$ cat config.mk
export PLATFORM = ihp-sg13g2
export DESIGN_NAME = hazard_stall_unit_flat
export DESIGN_NICKNAME = d
export VERILOG_FILES = /design/src/rtl/hazard_stall_unit_if.sv /design/src/rtl/hazard_stall_unit.sv /design/src/flat_wrapper.sv
export SDC_FILE = /design/constraint.sdc
export NUM_CORES = 1
export LEC_CHECK = 0
export ABC_AREA = 1
export BUFFER_PORTS_ARGS = -buffer_cell sg13g2_buf_4
export CAP_MARGIN = 20
export CORE_AREA = 20 20 83 86
export CTS_CLUSTER_DIAMETER = 30
export DETAILED_ROUTE_END_ITERATION = 12
export DIE_AREA = 0 0 103 106
export PLACE_DENSITY = 0.8
export SKIP_LAST_GASP = 1
export SYNTH_ARGS = -nofsm -noshare
export SYNTH_HDL_FRONTEND = slang
export SYNTH_SLANG_ARGS = --single-unit
export TNS_END_PERCENT = 1
$ cat constraint.sdc
create_clock -name clk -period 3.3 [get_ports clk]
set_input_delay 0.165 -clock clk [delete_from_list [all_inputs] [get_ports clk]]
set_output_delay 0.165 -clock clk [all_outputs]
set_load 0.02 [all_outputs]
$ cat src/rtl/hazard_stall_unit_if.sv
// ============================================================================
// Module      : hazard_stall_unit_if
// Description : ID/EX hazard inputs and pipeline hold/flush controls.
// Revision    : 1.0 - initial release
// ============================================================================
`default_nettype none

interface hazard_stall_unit_if #(
  parameter int CNT_W = 16
);
  logic [1:0]       if_id_ra;
  logic [1:0]       if_id_rb;
  logic             if_id_uses_ra;
  logic             if_id_uses_rb;
  logic             id_ex_mem_read;
  logic [1:0]       id_ex_reg_dest;
  logic             branch_taken;
  logic             mem_busy;
  logic             pc_write_en;
  logic             if_id_write_en;
  logic             id_ex_write_en;
  logic             ex_mem_write_en;
  logic             if_id_flush;
  logic             id_ex_flush;
  logic [1:0]       hazard_state;
  logic [CNT_W-1:0] stall_count;

  modport master (
    output if_id_ra, if_id_rb, if_id_uses_ra, if_id_uses_rb,
           id_ex_mem_read, id_ex_reg_dest, branch_taken, mem_busy,
    input  pc_write_en, if_id_write_en, id_ex_write_en, ex_mem_write_en,
           if_id_flush, id_ex_flush, hazard_state, stall_count
  );

  modport slave (
    input  if_id_ra, if_id_rb, if_id_uses_ra, if_id_uses_rb,
           id_ex_mem_read, id_ex_reg_dest, branch_taken, mem_busy,
    output pc_write_en, if_id_write_en, id_ex_write_en, ex_mem_write_en,
           if_id_flush, id_ex_flush, hazard_state, stall_count
  );
endinterface

`default_nettype wire

$ cat src/rtl/hazard_stall_unit.sv
// ============================================================================
// Module      : hazard_stall_unit
// Description : Load-use stall, branch flush and memory-wait freeze control.
// Revision    : 1.0 - initial release
// ============================================================================
`default_nettype none

module hazard_stall_unit #(
  parameter int LOAD_STALL_CYCLES = 1,
  parameter int CNT_W             = 16
) (
  input  logic               clk,
  input  logic               rst_n,
  hazard_stall_unit_if.slave hz
);

  localparam logic [1:0] c_ST_RUN        = 2'b00;
  localparam logic [1:0] c_ST_LOAD_STALL = 2'b01;
  localparam logic [1:0] c_ST_FREEZE     = 2'b10;
  localparam logic [2:0] c_REM_INIT      = 3'(LOAD_STALL_CYCLES - 1);
  localparam logic [CNT_W-1:0] c_CNT_ONE = {{(CNT_W-1){1'b0}}, 1'b1};

  logic [1:0]       r_state;
  logic [2:0]       r_remaining;
  logic [CNT_W-1:0] r_stall_count;

  logic [1:0] w_next_state;
  logic [2:0] w_next_remaining;
  logic       w_load_use;
  logic       w_stall_event;
  logic       w_pc_we;
  logic       w_if_id_we;
  logic       w_id_ex_we;
  logic       w_ex_mem_we;
  logic       w_if_id_flush;
  logic       w_id_ex_flush;

  assign w_load_use = hz.id_ex_mem_read &
                      ((hz.if_id_uses_ra & (hz.if_id_ra == hz.id_ex_reg_dest)) |
                       (hz.if_id_uses_rb & (hz.if_id_rb == hz.id_ex_reg_dest)));

  always_comb begin
    w_pc_we          = 1'b1;
    w_if_id_we       = 1'b1;
    w_id_ex_we       = 1'b1;
    w_ex_mem_we      = 1'b1;
    w_if_id_flush    = 1'b0;
    w_id_ex_flush    = 1'b0;
    w_next_state     = r_state;
    w_next_remaining = r_remaining;

    if (!rst_n) begin
      w_pc_we          = 1'b0;
      w_if_id_we       = 1'b0;
      w_id_ex_we       = 1'b0;
      w_ex_mem_we      = 1'b0;
      w_if_id_flush    = 1'b1;
      w_id_ex_flush    = 1'b1;
      w_next_state     = c_ST_RUN;
      w_next_remaining = 3'd0;
    end else if (hz.mem_busy) begin
      // Freeze everything; state and remaining bubbles are preserved
      w_pc_we     = 1'b0;
      w_if_id_we  = 1'b0;
      w_id_ex_we  = 1'b0;
      w_ex_mem_we = 1'b0;
    end else if (hz.branch_taken) begin
      w_if_id_flush    = 1'b1;
      w_id_ex_flush    = 1'b1;
      w_next_state     = c_ST_RUN;
      w_next_remaining = 3'd0;
    end else if ((r_state == c_ST_LOAD_STALL) || w_load_use) begin
      // Hold PC and IF/ID, inject a bubble into ID/EX
      w_pc_we       = 1'b0;
      w_if_id_we    = 1'b0;
      w_id_ex_flush = 1'b1;
      if (r_state == c_ST_LOAD_STALL) begin
        w_next_remaining = r_remaining - 3'd1;
        w_next_state     = (r_remaining == 3'd1) ? c_ST_RUN : c_ST_LOAD_STALL;
      end else if (LOAD_STALL_CYCLES > 1) begin
        w_next_state     = c_ST_LOAD_STALL;
        w_next_remaining = c_REM_INIT;
      end
    end
  end

  assign w_stall_event = rst_n & (~w_pc_we | w_if_id_flush | w_id_ex_flush);

  always_ff @(posedge clk or negedge rst_n) begin
    if (!rst_n) begin
      r_state       <= c_ST_RUN;
      r_remaining   <= 3'd0;
      r_stall_count <= '0;
    end else begin
      r_state     <= w_next_state;
      r_remaining <= w_next_remaining;
      if (w_stall_event && (r_stall_count != {CNT_W{1'b1}})) begin
        r_stall_count <= r_stall_count + c_CNT_ONE;
      end
    end
  end

  assign hz.pc_write_en     = w_pc_we;
  assign hz.if_id_write_en  = w_if_id_we;
  assign hz.id_ex_write_en  = w_id_ex_we;
  assign hz.ex_mem_write_en = w_ex_mem_we;
  assign hz.if_id_flush     = w_if_id_flush;
  assign hz.id_ex_flush     = w_id_ex_flush;
  assign hz.hazard_state    = (rst_n && hz.mem_busy) ? c_ST_FREEZE : r_state;
  assign hz.stall_count     = r_stall_count;

endmodule

`default_nettype wire

$ cat src/flat_wrapper.sv
// flat-port wrapper written by rule: the top's interface ports become plain ports
module hazard_stall_unit_flat 
#(
  parameter int LOAD_STALL_CYCLES = 1,
  parameter int CNT_W             = 16
)
  (clk, rst_n, hz_if_id_ra, hz_if_id_rb, hz_if_id_uses_ra, hz_if_id_uses_rb, hz_id_ex_mem_read, hz_id_ex_reg_dest, hz_branch_taken, hz_mem_busy, hz_pc_write_en, hz_if_id_write_en, hz_id_ex_write_en, hz_ex_mem_write_en, hz_if_id_flush, hz_id_ex_flush, hz_hazard_state, hz_stall_count);
  hazard_stall_unit_if #(.CNT_W(CNT_W)) hz_i ();
  input  logic clk;
  input  logic rst_n;
  input wire logic [$bits(hz_i.if_id_ra)-1:0] hz_if_id_ra;
  input wire logic [$bits(hz_i.if_id_rb)-1:0] hz_if_id_rb;
  input wire logic [$bits(hz_i.if_id_uses_ra)-1:0] hz_if_id_uses_ra;
  input wire logic [$bits(hz_i.if_id_uses_rb)-1:0] hz_if_id_uses_rb;
  input wire logic [$bits(hz_i.id_ex_mem_read)-1:0] hz_id_ex_mem_read;
  input wire logic [$bits(hz_i.id_ex_reg_dest)-1:0] hz_id_ex_reg_dest;
  input wire logic [$bits(hz_i.branch_taken)-1:0] hz_branch_taken;
  input wire logic [$bits(hz_i.mem_busy)-1:0] hz_mem_busy;
  output wire logic [$bits(hz_i.pc_write_en)-1:0] hz_pc_write_en;
  output wire logic [$bits(hz_i.if_id_write_en)-1:0] hz_if_id_write_en;
  output wire logic [$bits(hz_i.id_ex_write_en)-1:0] hz_id_ex_write_en;
  output wire logic [$bits(hz_i.ex_mem_write_en)-1:0] hz_ex_mem_write_en;
  output wire logic [$bits(hz_i.if_id_flush)-1:0] hz_if_id_flush;
  output wire logic [$bits(hz_i.id_ex_flush)-1:0] hz_id_ex_flush;
  output wire logic [$bits(hz_i.hazard_state)-1:0] hz_hazard_state;
  output wire logic [$bits(hz_i.stall_count)-1:0] hz_stall_count;
  assign hz_i.if_id_ra = hz_if_id_ra;
  assign hz_i.if_id_rb = hz_if_id_rb;
  assign hz_i.if_id_uses_ra = hz_if_id_uses_ra;
  assign hz_i.if_id_uses_rb = hz_if_id_uses_rb;
  assign hz_i.id_ex_mem_read = hz_id_ex_mem_read;
  assign hz_i.id_ex_reg_dest = hz_id_ex_reg_dest;
  assign hz_i.branch_taken = hz_branch_taken;
  assign hz_i.mem_busy = hz_mem_busy;
  assign hz_pc_write_en = hz_i.pc_write_en;
  assign hz_if_id_write_en = hz_i.if_id_write_en;
  assign hz_id_ex_write_en = hz_i.id_ex_write_en;
  assign hz_ex_mem_write_en = hz_i.ex_mem_write_en;
  assign hz_if_id_flush = hz_i.if_id_flush;
  assign hz_id_ex_flush = hz_i.id_ex_flush;
  assign hz_hazard_state = hz_i.hazard_state;
  assign hz_stall_count = hz_i.stall_count;
  hazard_stall_unit #(.LOAD_STALL_CYCLES(LOAD_STALL_CYCLES), .CNT_W(CNT_W)) u_core (.clk(clk), .rst_n(rst_n), .hz(hz_i));
endmodule
==> metrics.csv, run 1 <==
stage,metric,value,unit
run_status,status,completed,
floorplanning,Initial Util,53.27,%
global_route,antenna violations before repair,0,
synthesis,Post-synth top cells,"20 x dfrbpq_1, 18 x nand2_1, 14 x o21ai_1",
floorplanning,Die Span X,103,um
synthesis,Synth Register Bits,20,
worst_hold_path,Hold Crit Class,in2reg,
synthesis,post-synth net total,142,
global_route,largest net degree at the start of global routing,9,
synthesis,Netlist Area Pre-Place,2010,um^2
synthesis,most instantiated library cell after synthesis,dfrbpq_1,
floorplanning,Core Footprint,3774,um^2
pwr,Peak VDD IR,0.0009193,V
floorplanning,# IOs,37,
floorplanning,Die Ht,106,um
timing,Setup WS post-layout,1500,ps
clocking,clock transition at the registers of the reported paths,50,ps
placement,GP Congestion,0.5068,
placement,pre-CTS setup slack,1495,ps
timing,Worst Skew,4.141,ps
final_layout,Synth-to-Final Area Change,26.99,%
synthesis,ys flop type,dfrbpq_1,
detailed_routing,total iterations of the first detailed-routing run,3,
worst_setup_path,Worst Path Required,3360,ps
clocking,TritonCTS clock tree,done,
worst_setup_path,Worst setup SP type,flop,
final_layout,ratio of cells with drive above 1 in the final layout,29.24,%
synthesis,Synth warnings,1,
detailed_routing,WL per Instance,21.70,um
global_route,GRT Util Overall,5.279,%
synthesis,syn avg cell area,15.58,um^2
flow_run,Max-Cap Viols,0,
timing,Final Hold Viols,0,
clocking,clock sinks,20,
detailed_routing,Final ANT Viol Nets,0,
worst_setup_path,CP Class,reg2reg,
worst_setup_path,Worst Path Arrival,1860,ps
final_layout,nets,186,
final_layout,diodes inserted,0,
timing,Setup Viol. Count Final,0,
detailed_routing,DRC viols,0,
detailed_routing,DR vias/cell,5.199,
worst_setup_path,CP endpoint kind,flop,
clocking,"Clk Latency, worst-skew pair",190,ps
worst_setup_path,CP Max Fanout,8,
detailed_routing,Iteration-0 DRC Markers,28,
clocking,Max Root-Sink Buffers,2,
timing,Final period util,54.55,%
global_route,number of global-route vias before repair,922,
timing,relative slew slack,91.11,%
placement,Detailed Place HPWL,3.129,mm
floorplanning,DIE AREA,10920,um^2
timing,Slew @ Worst Pin,223.0,ps
timing,max-fanout violation count,0,
clocking,Resized cells post-CTS,0,
clocking,CTS buffer count,5,
clocking,clock root buffer master,buf_2,
timing,unrepaired setup endpoints after global routing,no,
detailed_routing,DRT Wirelength,3.711,mm
synthesis,area share of the largest cell type after synthesis,48.74,%
final_layout,fin util,67.64,%
synthesis,cell count after synthesis,129,
pwr,Leak Pwr,92.29,nW
timing,final count of pins violating max slew,0,
detailed_routing,Vias,889,
global_route,global-route wire length before repair,6.148,mm
clocking,H-tree levels,2,
timing,Setup TNS,0,ps
synthesis,post-synth top area cell,dfrbpq_1,
global_route,grt ovf,0,
clocking,setup bufs post-CTS,0,
timing,fmax,0.5555,GHz
clocking,hold buffer count at cts,0,
synthesis,"Distinct cells, synth",21,
timing,fin crit period,1800,ps
pwr,PD cells,237.8,nW/um^2
synthesis,"Seq/Total Area, Yosys",48.74,%
placement,Port Buffers,36,
synthesis,top post-synthesis cells by area,"dfrbpq_1 49%, xnor2_1 8.7%, nand2_1 6.5%, o21ai_1 6.3%, nor2_1 4.3%",
floorplanning,Std-Cell Rows,16,
floorplanning,Tap Cells,0,
-- cell families (layout without fill, tap and decap cells) --
logic type                Yosys count  after routing  share of synthesized area (%)
and+or+nand+nor                    56             56                          24.46
AOI/OAI and AO/OA                  20             20                          9.025
DFF                                20             20                          48.74
buffers and inverters              18             60                          6.949
xor gates and xnor gates           15             15                          10.83
-- worst max-delay path: stages (launching register included) --
cell and delay [ps]:
dfrbpq_1 240, nand2_2 90, nor3_2 130, nand4_1 210, nor3_2 150, nand3_1 190
nor3_2 160, nand2b_2 100, nand2_2 90, buf_1 190, nand2_1 80, o21ai_1 40
-- metal layers --
| layer | share of wire [%] | GRT usage [%] | vias up | routed length (um) |
|---|---|---|---|---|
| Metal2 | 62 | 15.40 | 369 | 2300 |
| Metal5 | 0 | 0 | - | 0 |
| Metal4 | 1.2 | 0 | 0 | 44 |
| Metal1 | - | - | 513 | - |
| Metal3 | 37 | 7.011 | 7 | 1367 |
-- metrics by stage --
stage	cell area [um^2]	total power [mW]	hold slack [ps]	instances
2_1_floorplan	2010	0.4700	262.0	129
3_3_place_gp	2508	0.5339	283.8	166
3_5_place_dp	2508	0.5382	294.7	166
4_1_cts	2553	0.6134	238.8	171
5_1_grt	2553	0.6357	256.4	171
6_report	2553	0.6071	242.8	171
-- flip-flops by register name (all words and copies together), names as in the netlist --
signal / cells
u_core.r_remaining: 3
u_core.r_state: 1
u_core.hz.stall_count: 16
-- final timing paths --
path                                          start                        to  slack, ps  cells after the start
max                        u_core.hz.stall_count[1]  u_core.hz.stall_count[7]       1500                     11
min                                 hz_branch_taken     u_core.r_remaining[0]        240                      4
max reg2reg                u_core.hz.stall_count[1]  u_core.hz.stall_count[7]       1500                     11
min reg2reg                   u_core.r_remaining[0]     u_core.r_remaining[0]        310                      2
max in group asynchronous                     rst_n  u_core.hz.stall_count[5]       2630                      3
min in group asynchronous                     rst_n     u_core.r_remaining[0]        380                      2
-- power by group --
part / switching, mW / internal, mW / total, mW
logic: 0.0666 / 0.0675 / 0.134
clock network: 0.0467 / 0.0301 / 0.0768
registers: 0.0255 / 0.371 / 0.396
total: 0.139 / 0.468 / 0.607
-- area by class of cell --
type                    instances  area, um^2
multi-input cells              91       890.9
flip-flops and latches         20       979.8
inverters                      14       78.02
fillers                       195        1221
repair buffers                 41       558.8
clock buffers                   5       45.36
-- layout by cell type, fill, tap and decap left out, types with 4 or more instances in the layout --
master | Yosys | routed
buf_4 | 0 | 36
dfrbpq_1 | 20 | 20
nor2b_1 | 4 | 4
buf_2 | 0 | 5
buf_1 | 2 | 5
inv_1 | 13 | 13
nand2_1 | 18 | 18
nand3_1 | 6 | 6
nand2_2 | 4 | 4
a21oi_1 | 6 | 6
o21ai_1 | 14 | 14
nor2_1 | 12 | 12
xnor2_1 | 12 | 12
No activity file was read; power rests on OpenSTA's default activity.
==> run 2, diff against run 1 <==
--- a/config.mk
+++ b/config.mk
@@ -8,11 +8,11 @@
 export ABC_AREA = 1
 export BUFFER_PORTS_ARGS = -buffer_cell sg13g2_buf_4
 export CAP_MARGIN = 20
-export CORE_AREA = 20 20 83 86
+export CORE_MARGIN = 20
+export CORE_UTILIZATION = 52
 export CTS_CLUSTER_DIAMETER = 30
 export DETAILED_ROUTE_END_ITERATION = 12
-export DIE_AREA = 0 0 103 106
-export PLACE_DENSITY = 0.8
+export PLACE_DENSITY = 0.81
 export SKIP_LAST_GASP = 1
 export SYNTH_ARGS = -nofsm -noshare
 export SYNTH_HDL_FRONTEND = slang
==> constraint.sdc (replaced) <==
create_clock -name clk -period 1.66 [get_ports clk]
set_input_delay 0.083 -clock clk [delete_from_list [all_inputs] [get_ports clk]]
set_output_delay 0.083 -clock clk [all_outputs]
set_load 0.02 [all_outputs]
==> run 2 against run 1 <==
Against the previous run:
- hold slack lost 130 ps
- cell count rose by 4.1%
- first-iteration DRC count up 36%
- flip-flop and latch count unchanged
- utilization up 7.3 points
- non-clock buffer count up 7
- wire length rose by 0.46%
- clock skew is 6.0 ps higher
- total power up 100%
- largest cell class unchanged
- largest power group unchanged
==> metrics.csv, run 2 (same netlist as run 1, synthesis figures left out) <==
stage,metric,value,unit,change
clocking,"Clk Latency, worst-skew pair",180,ps,was 190 ps
clocking,Max Root-Sink Buffers,2,,unchanged
worst_hold_path,Hold Crit Class,in2async,,was in2reg
pwr,Clk pwr share,12.7,%,about the same
global_route,number of global-route vias before repair,977,,was 922
floorplanning,Tap Cells,0,,unchanged
floorplanning,Std-Cell Rows,15,,was 16
clocking,CTS buffer count,5,,unchanged
timing,Setup WS post-layout,89.20,ps,was 1500 ps
global_route,grt Metal2 use,14.44,%,was 15.40%
detailed_routing,Iteration-0 DRC Markers,38,,was 28
final_layout,max reg flops,16,,unchanged
placement,Port Buffers,36,,unchanged
final_layout,fin util,74.94,%,was 67.64%
final_layout,Finished Layout Cells,178,,was 171
pwr,P_sw,0.2798,mW,was 0.1388 mW
global_route,grt peak-use layer,Metal2,,unchanged
clocking,hold buffer count at cts,0,,unchanged
timing,fin crit period,1571,ps,was 1800 ps
worst_setup_path,Crit-path slowest cell,dfrbpq_2,,was dfrbpq_1
global_route,grt ovf,0,,unchanged
final_layout,Synth-to-Final Area Change,30.87,%,was 26.99%
pwr,Peak VDD IR,0.005511,V,was 0.0009193 V
detailed_routing,DRC viols,0,,unchanged
floorplanning,Core Footprint,3511,um^2,was 3774 um^2
final_layout,ratio of cells with drive above 1 in the final layout,30.34,%,was 29.24%
final_layout,"commonest non-fill, non-tap cell in the layout",buf_4,,unchanged
floorplanning,DIE AREA,10440,um^2,"was 10,920 um^2"
timing,Final Hold Viols,0,,unchanged
final_layout,"commonest cells after routing, fill and taps aside","37 x buf_4, 18 x nand2_1, 18 x dfrbpq_1, 14 x o21ai_1, 13 x inv_1",,"was 36 x buf_4, 20 x dfrbpq_1, 18 x nand2_1, 14 x o21ai_1, 13 x inv_1"
clocking,clock transition at the registers of the reported paths,60,ps,was 50 ps
pwr,Combinational Power Share,22.5,%,was 22.1%
detailed_routing,DR vias/cell,5.242,,was 5.199
final_layout,diodes inserted,0,,unchanged
floorplanning,Initial Util,57.26,%,was 53.27%
detailed_routing,Final ANT Viol Nets,0,,unchanged
worst_setup_path,Worst Path Arrival,1640,ps,was 1860 ps
floorplanning,Die Span X,102.2,um,was 103 um
global_route,global-route wire length before repair,6.141,mm,was 6.148 mm
timing,Setup Viol. Count Final,0,,unchanged
timing,final count of pins violating max slew,0,,unchanged
clocking,H-tree levels,2,,unchanged
pwr,final total power,1.220,mW,was 0.6071 mW
final_layout,Filler cells,159,,was 195
pwr,Reg power frac,64.8,%,was 65.2%
floorplanning,# IOs,37,,unchanged
worst_setup_path,Critical Path Most Common Cell,nor3_2,,unchanged
placement,GP Congestion,0.5082,,was 0.5068
worst_setup_path,CP endpoint kind,flop,,unchanged
global_route,antenna violations before repair,0,,unchanged
clocking,clock sinks,20,,unchanged
worst_setup_path,CP max stage delay,220,ps,was 240 ps
placement,pre-CTS setup slack,43.08,ps,was 1495 ps
placement,Detailed Place HPWL,3.089,mm,was 3.129 mm
pwr,Sw Ratio,22.93,%,was 22.87%
worst_setup_path,critical-path cell list,"nand2_2, nor3_2, nand4_1, nor3_2, nand3_1, nor3_2, buf_1, nand3_1, nor3_1, nor2b_1",,"was nand2_2, nor3_2, nand4_1, nor3_2, nand3_1, nor3_2, nand2b_2, nand2_2, buf_1, nand2_1, o21ai_1"
worst_setup_path,CP Class,reg2reg,,unchanged
worst_setup_path,Buf/Inv on CP,1,,unchanged
timing,Final period util,94.63,%,was 54.55%
timing,Slew @ Worst Pin,226.5,ps,was 223.0 ps
global_route,GRT Util Overall,5.249,%,was 5.279%
worst_setup_path,Worst setup SP type,flop,,unchanged
global_route,largest net degree at the start of global routing,9,,unchanged
worst_setup_path,CP Max Fanout,4,,was 8
pwr,PD cells,463.7,nW/um^2,was 237.8 nW/um^2
detailed_routing,Vias,933,,was 889
final_layout,nets,193,,was 186
placement,Post-Place Cells,168,,was 166
pwr,Internal Power,0.9401,mW,was 0.4682 mW
global_route,Metal4 Track Usage GR,0,%,unchanged
timing,Worst Skew,10.11,ps,was 4.141 ps
detailed_routing,WL per Instance,20.94,um,was 21.70 um
worst_setup_path,Top delay family on crit path,simple AND/OR/NAND/NOR gates,,unchanged
timing,max-fanout violation count,0,,unchanged
timing,fmax,0.6366,GHz,was 0.5555 GHz
detailed_routing,total iterations of the first detailed-routing run,4,,was 3
pwr,Leak Pwr,74.61,nW,was 92.29 nW
floorplanning,Die Ht,102.2,um,was 106 um
timing,relative slew slack,90.97,%,was 91.11%
global_route,GR Util Metal3,7.490,%,was 7.011%
worst_setup_path,Worst Path Required,1730,ps,was 3360 ps
timing,Setup TNS,0,ps,unchanged
clocking,TritonCTS clock tree,done,,unchanged
run_status,status,completed,,unchanged
detailed_routing,DRT Wirelength,3.728,mm,was 3.711 mm
flow_run,Max-Cap Viols,0,,unchanged
clocking,clock root buffer master,buf_2,,unchanged
-- run 2: cell count changes in the layout (fill, tap and decap cells not counted), sizes merged --
cell	delta
buf	+7
-- run 2: what timing repair did --
| item | in CTS | in global routing |
|---|---|---|
| setup buffers | 0 | 5 |
| setup endpoints to repair | 0 | 14 |
| gates resized for setup | 0 | 2 |
| endpoints found under the hold margin | 0 | 0 |
-- run 2: through the flow --
stage,instance area [um^2],hold WS (ps)
2_1_floorplan,2010,180.0
3_3_place_gp,2546,287.2
3_5_place_dp,2546,298.4
4_1_cts,2591,107.8
5_1_grt,2631,97.27
6_report,2631,108.2
-- run 2: path summary, 6_finish.rpt --
check | start | slack, ps | to | depth (start not counted)
worst max-delay path | u_core.hz.stall_count[1] | 90 | u_core.hz.stall_count[14] | 10
worst min-delay path | rst_n | 110 | u_core.r_state[0] | 1
worst max register to register | u_core.hz.stall_count[1] | 90 | u_core.hz.stall_count[14] | 10
worst min register to register | u_core.hz.stall_count[3] | 310 | u_core.hz.stall_count[3] | 2
max in group asynchronous | rst_n | 1000 | u_core.hz.stall_count[9] | 3
min in group clk | hz_branch_taken | 170 | u_core.r_remaining[0] | 4
-- run 2: cell type report --
cell class	instances	area [um^2]	area share, %
Multi-Input combinational cell	91	890.9	33.86
Sequential cell	20	983.4	37.38
Clock buffer	5	45.36	1.724
Timing Repair Buffer	48	633.2	24.07
Inverter	14	78.02	2.966
-- run 2: power by group through the flow --
| stage | sequential (mW) | combinational [mW] | clock [mW] |
|---|---|---|---|
| floorplan | 0.820 | 0.114 | 0 |
| global placement | 0.794 | 0.274 | 0 |
| detailed placement | 0.797 | 0.276 | 0 |
| CTS | 0.787 | 0.278 | 0.158 |
| global route | 0.799 | 0.303 | 0.173 |
| finish | 0.791 | 0.274 | 0.155 |
-- run 2: per-layer routing --
metal | vias up | wire [um]
Metal1 | 524 | -
Metal2 | 405 | 2257
Metal3 | 4 | 1459
Metal4 | 0 | 12
Metal5 | - | 0
-- run 2: worst reg2reg max path, stage delays in order (launching register included) --
cell and delay [ps]:
dfrbpq_2 220, nand2_2 80, nor3_2 90, nand4_1 170, nor3_2 130, nand3_1 150, nor3_2 160, buf_1 110
nand3_1 160, nor3_1 130, nor2b_1 50
==> run 3, diff against run 2 <==
--- a/config.mk
+++ b/config.mk
@@ -5,14 +5,13 @@
 export SDC_FILE = /design/constraint.sdc
 export NUM_CORES = 1
 export LEC_CHECK = 0
-export ABC_AREA = 1
 export BUFFER_PORTS_ARGS = -buffer_cell sg13g2_buf_4
 export CAP_MARGIN = 20
 export CORE_MARGIN = 20
-export CORE_UTILIZATION = 52
+export CORE_UTILIZATION = 51
 export CTS_CLUSTER_DIAMETER = 30
 export DETAILED_ROUTE_END_ITERATION = 12
-export PLACE_DENSITY = 0.81
+export PLACE_DENSITY = 0.8
 export SKIP_LAST_GASP = 1
 export SYNTH_ARGS = -nofsm -noshare
 export SYNTH_HDL_FRONTEND = slang
==> run 3 against run 2 <==
Against the previous run:
- clock power about the same
- utilization decreased by 2.2 points
- die area grew 0.30%
- clock-buffer cell count did not move
- largest cell class unchanged
- critical path type unchanged
==> metrics.csv, run 3 <==
stage,metric,value,unit,change
clocking,clock root buffer master,buf_2,,unchanged
worst_setup_path,reg2reg end,u_core.hz.stall_count[4],,was u_core.hz.stall_count[14]
detailed_routing,DRT Wirelength,3.885,mm,was 3.728 mm
pwr,P_sw,0.2854,mW,was 0.2798 mW
synthesis,syn avg cell area,17.23,um^2,was 15.58 um^2
final_layout,diodes inserted,0,,unchanged
pwr,Sw Ratio,23.05,%,was 22.93%
clocking,H-tree levels,2,,unchanged
floorplanning,Core Footprint,3511,um^2,unchanged
global_route,global-route wire length before repair,6.220,mm,was 6.141 mm
placement,Detailed Place HPWL,3.292,mm,was 3.089 mm
pwr,Internal Power,0.9526,mW,was 0.9401 mW
pwr,Peak VDD IR,0.004483,V,was 0.005511 V
worst_setup_path,critical-path cell list,"nand4_1, nor3_2, and4_2, buf_1, nor4_1, xor2_1",,"was nand2_2, nor3_2, nand4_1, nor3_2, nand3_1, nor3_2, buf_1, nand3_1, nor3_1, nor2b_1"
worst_hold_path,hold path endpoint,u_core.r_remaining[0],,
timing,final count of pins violating max slew,0,,unchanged
placement,Port Buffers,36,,unchanged
clocking,CTS buffer count,5,,unchanged
pwr,Clk pwr share,12.5,%,was 12.7%
pwr,Leak Pwr,74.12,nW,was 74.61 nW
synthesis,cell count after synthesis,115,,was 129
synthesis,area share of the largest cell type after synthesis,49.45,%,was 48.74%
worst_setup_path,R2R setup slack,240,ps,was 90 ps
pwr,Combinational Power Share,21.8,%,was 22.5%
clocking,hold buffer count at cts,0,,unchanged
global_route,Metal4 Track Usage GR,0,%,unchanged
synthesis,"Seq/Total Area, Yosys",49.45,%,was 48.74%
clocking,Resized cells post-CTS,0,,unchanged
detailed_routing,Vias,948,,was 933
clocking,clock sinks,20,,unchanged
timing,Setup WS post-layout,242.6,ps,was 89.20 ps
global_route,grt Metal2 use,14.58,%,was 14.44%
worst_setup_path,r2r worst-path depth,6,,was 10
placement,GP Congestion,0.5041,,was 0.5082
floorplanning,# IOs,37,,unchanged
clocking,setup bufs post-CTS,0,,unchanged
detailed_routing,total iterations of the first detailed-routing run,4,,unchanged
global_route,number of global-route vias before repair,1001,,was 977
floorplanning,Std-Cell Rows,15,,unchanged
worst_setup_path,CP max stage delay,260,ps,was 220 ps
global_route,grt ovf,0,,unchanged
pwr,final total power,1.238,mW,was 1.220 mW
worst_setup_path,reg-to-reg startpoint,u_core.hz.stall_count[0],,was u_core.hz.stall_count[1]
clocking,TritonCTS clock tree,done,,unchanged
pwr,PD cells,485.0,nW/um^2,was 463.7 nW/um^2
final_layout,Synth-to-Final Area Change,28.85,%,was 30.87%
synthesis,post-synth net total,128,,was 142
synthesis,Post-synth top cells,"20 x dfrbpq_1, 11 x nor3_1, 10 x nor2_1, 10 x xor2_1, 9 x xnor2_1",,"was 20 x dfrbpq_1, 18 x nand2_1, 14 x o21ai_1"
final_layout,"commonest cells after routing, fill and taps aside","36 x buf_4, 20 x dfrbpq_1, 11 x nor3_1, 10 x nor2_1, 10 x xor2_1",,"was 37 x buf_4, 18 x nand2_1, 18 x dfrbpq_1, 14 x o21ai_1, 13 x inv_1"
worst_hold_path,cell depth of the worst hold path,3,,
synthesis,ys flop type,dfrbpq_1,,unchanged
synthesis,"Distinct cells, synth",25,,was 21
detailed_routing,WL per Instance,24.43,um,was 20.94 um
final_layout,"commonest non-fill, non-tap cell in the layout",buf_4,,unchanged
synthesis,Netlist Area Pre-Place,1981,um^2,was 2010 um^2
synthesis,Synth warnings,1,,unchanged
global_route,largest net degree at the start of global routing,9,,unchanged
timing,Final period util,85.38,%,was 94.63%
timing,Setup Viol. Count Final,0,,unchanged
synthesis,Synth Register Bits,20,,unchanged
timing,unrepaired setup endpoints after global routing,no,,
timing,Slew @ Worst Pin,238.7,ps,was 226.5 ps
worst_hold_path,hold_sp,hz_mem_busy,,
final_layout,nets,174,,was 193
final_layout,fin util,72.71,%,was 74.94%
timing,max-fanout violation count,0,,unchanged
clocking,clock transition at the registers of the reported paths,60,ps,about the same
worst_setup_path,Worst Path Arrival,1490,ps,was 1640 ps
global_route,GR Util Metal3,8.071,%,was 7.490%
timing,fmax,0.7055,GHz,was 0.6366 GHz
synthesis,top post-synthesis cells by area,"dfrbpq_1 49%, xor2_1 7.3%, xnor2_1 6.6%, nor3_1 5.0%, nor2_1 3.7%",,"was dfrbpq_1 49%, xnor2_1 8.7%, nand2_1 6.5%, o21ai_1 6.3%, nor2_1 4.3%"
final_layout,Filler cells,175,,was 159
synthesis,most instantiated library cell after synthesis,dfrbpq_1,,unchanged
final_layout,multi-input logic area,903.6,um^2,was 890.9 um^2
worst_setup_path,Worst setup SP type,flop,,unchanged
worst_setup_path,Crit-path slowest cell,and4_2,,was dfrbpq_2
worst_setup_path,CP Class,reg2reg,,unchanged
final_layout,ratio of cells with drive above 1 in the final layout,27.67,%,was 30.34%
floorplanning,Die Ht,102.3,um,was 102.2 um
global_route,GRT Util Overall,5.446,%,was 5.249%
worst_setup_path,Worst path depth,6,,was 10
global_route,antenna violations before repair,0,,unchanged
synthesis,post-synth top area cell,dfrbpq_1,,unchanged
final_layout,max reg flops,16,,unchanged
detailed_routing,DR vias/cell,5.962,,was 5.242
worst_setup_path,Buf/Inv on CP,1,,unchanged
timing,fin crit period,1417,ps,was 1571 ps
timing,Final Hold Viols,0,,unchanged
pwr,Reg power frac,65.7,%,was 64.8%
worst_setup_path,CP Max Fanout,8,,was 4
timing,Setup TNS,0,ps,unchanged
worst_hold_path,Hold Crit Class,in2reg,,was in2async
flow_run,Max-Cap Viols,0,,unchanged
detailed_routing,Final ANT Viol Nets,0,,unchanged
clocking,"Clk Latency, worst-skew pair",190,ps,was 180 ps
timing,relative slew slack,90.48,%,was 90.97%
detailed_routing,Iteration-0 DRC Markers,53,,was 38
floorplanning,Die Span X,102.3,um,was 102.2 um
worst_setup_path,CP endpoint kind,flop,,unchanged
global_route,grt peak-use layer,Metal2,,unchanged
floorplanning,Initial Util,56.43,%,was 57.26%
detailed_routing,DRC viols,0,,unchanged
floorplanning,DIE AREA,10470,um^2,"was 10,440 um^2"
floorplanning,Tap Cells,0,,unchanged
run_status,status,completed,,unchanged
timing,Worst Skew,5.099,ps,was 10.11 ps
final_layout,sequential cell area,979.8,um^2,was 983.4 um^2
worst_setup_path,Worst Path Required,1730,ps,about the same
worst_setup_path,Top delay family on crit path,simple AND/OR/NAND/NOR gates,,unchanged
clocking,Max Root-Sink Buffers,2,,unchanged
placement,pre-CTS setup slack,251.4,ps,was 43.08 ps
==> run 3: changes by cell type after synthesis, sizes merged, moves of 6 or more <==
cell   change
o21ai     -11
nor4       +6
nand2     -17
nor3       +6
inv        -6
xor2       +7
==> run 3: how the worst max path moves through the flow <==
stage	from	endpoint	slack (ps)
after global routing	u_core.hz.stall_count[0]	u_core.hz.stall_count[4]	150
after floorplan	u_core.hz.stall_count[0]	u_core.hz.stall_count[4]	430
final	u_core.hz.stall_count[0]	u_core.hz.stall_count[4]	240
after detailed placement	u_core.hz.stall_count[0]	u_core.hz.stall_count[4]	250
after global placement	u_core.hz.stall_count[0]	u_core.hz.stall_count[4]	310
after CTS	u_core.hz.stall_count[0]	u_core.hz.stall_count[4]	240
==> run 3: cell type report <==
class	count	share of cell area, %
clock buffer	5	1.777
inverter	8	1.706
multi-input combinational	82	35.39
sequential	20	38.38
timing repair buffer	44	22.74
==> run 3: kinds of logic after synthesis <==
family	after synthesis	share of synthesized area, %
compound gates	6	3.020
simple gates	55	26.83
flops	20	49.45
buf+inv	13	4.945
xor+xnor	19	13.92
mux	2	1.832
==> run 3: metal layers <==
metal	vias to the layer above	wire length, um
Metal1	501	-
Metal2	431	2235
Metal3	16	1602
Metal4	0	47
Metal5	-	0
==> run 3: worst reg2reg max path, stage by stage, from the launching register on <==
cell and delay (ps):
dfrbpq_1 250, nand4_1 220, nor3_2 180, and4_2 260, buf_1 180, nor4_1 100, xor2_1 110
==> run 3: power groups by stage <==
stage | clock network [mW] | logic, mW | registers [mW]
2_1_floorplan | 0 | 0.0875 | 0.851
3_3_place_gp | 0 | 0.274 | 0.818
3_5_place_dp | 0 | 0.275 | 0.824
4_1_cts | 0.158 | 0.276 | 0.814
5_1_grt | 0.179 | 0.293 | 0.820
6_report | 0.154 | 0.270 | 0.813
==> run 3: stage by stage <==
step / cells / instance area (um^2) / hold slack (ps)
after detailed placement: 154 / 2508 / 290.2
after floorplan: 115 / 1981 / 180.0
final: 159 / 2553 / 105.3
after global routing: 159 / 2553 / 126.1
after CTS: 159 / 2553 / 105.1
after global placement: 154 / 2508 / 285.6
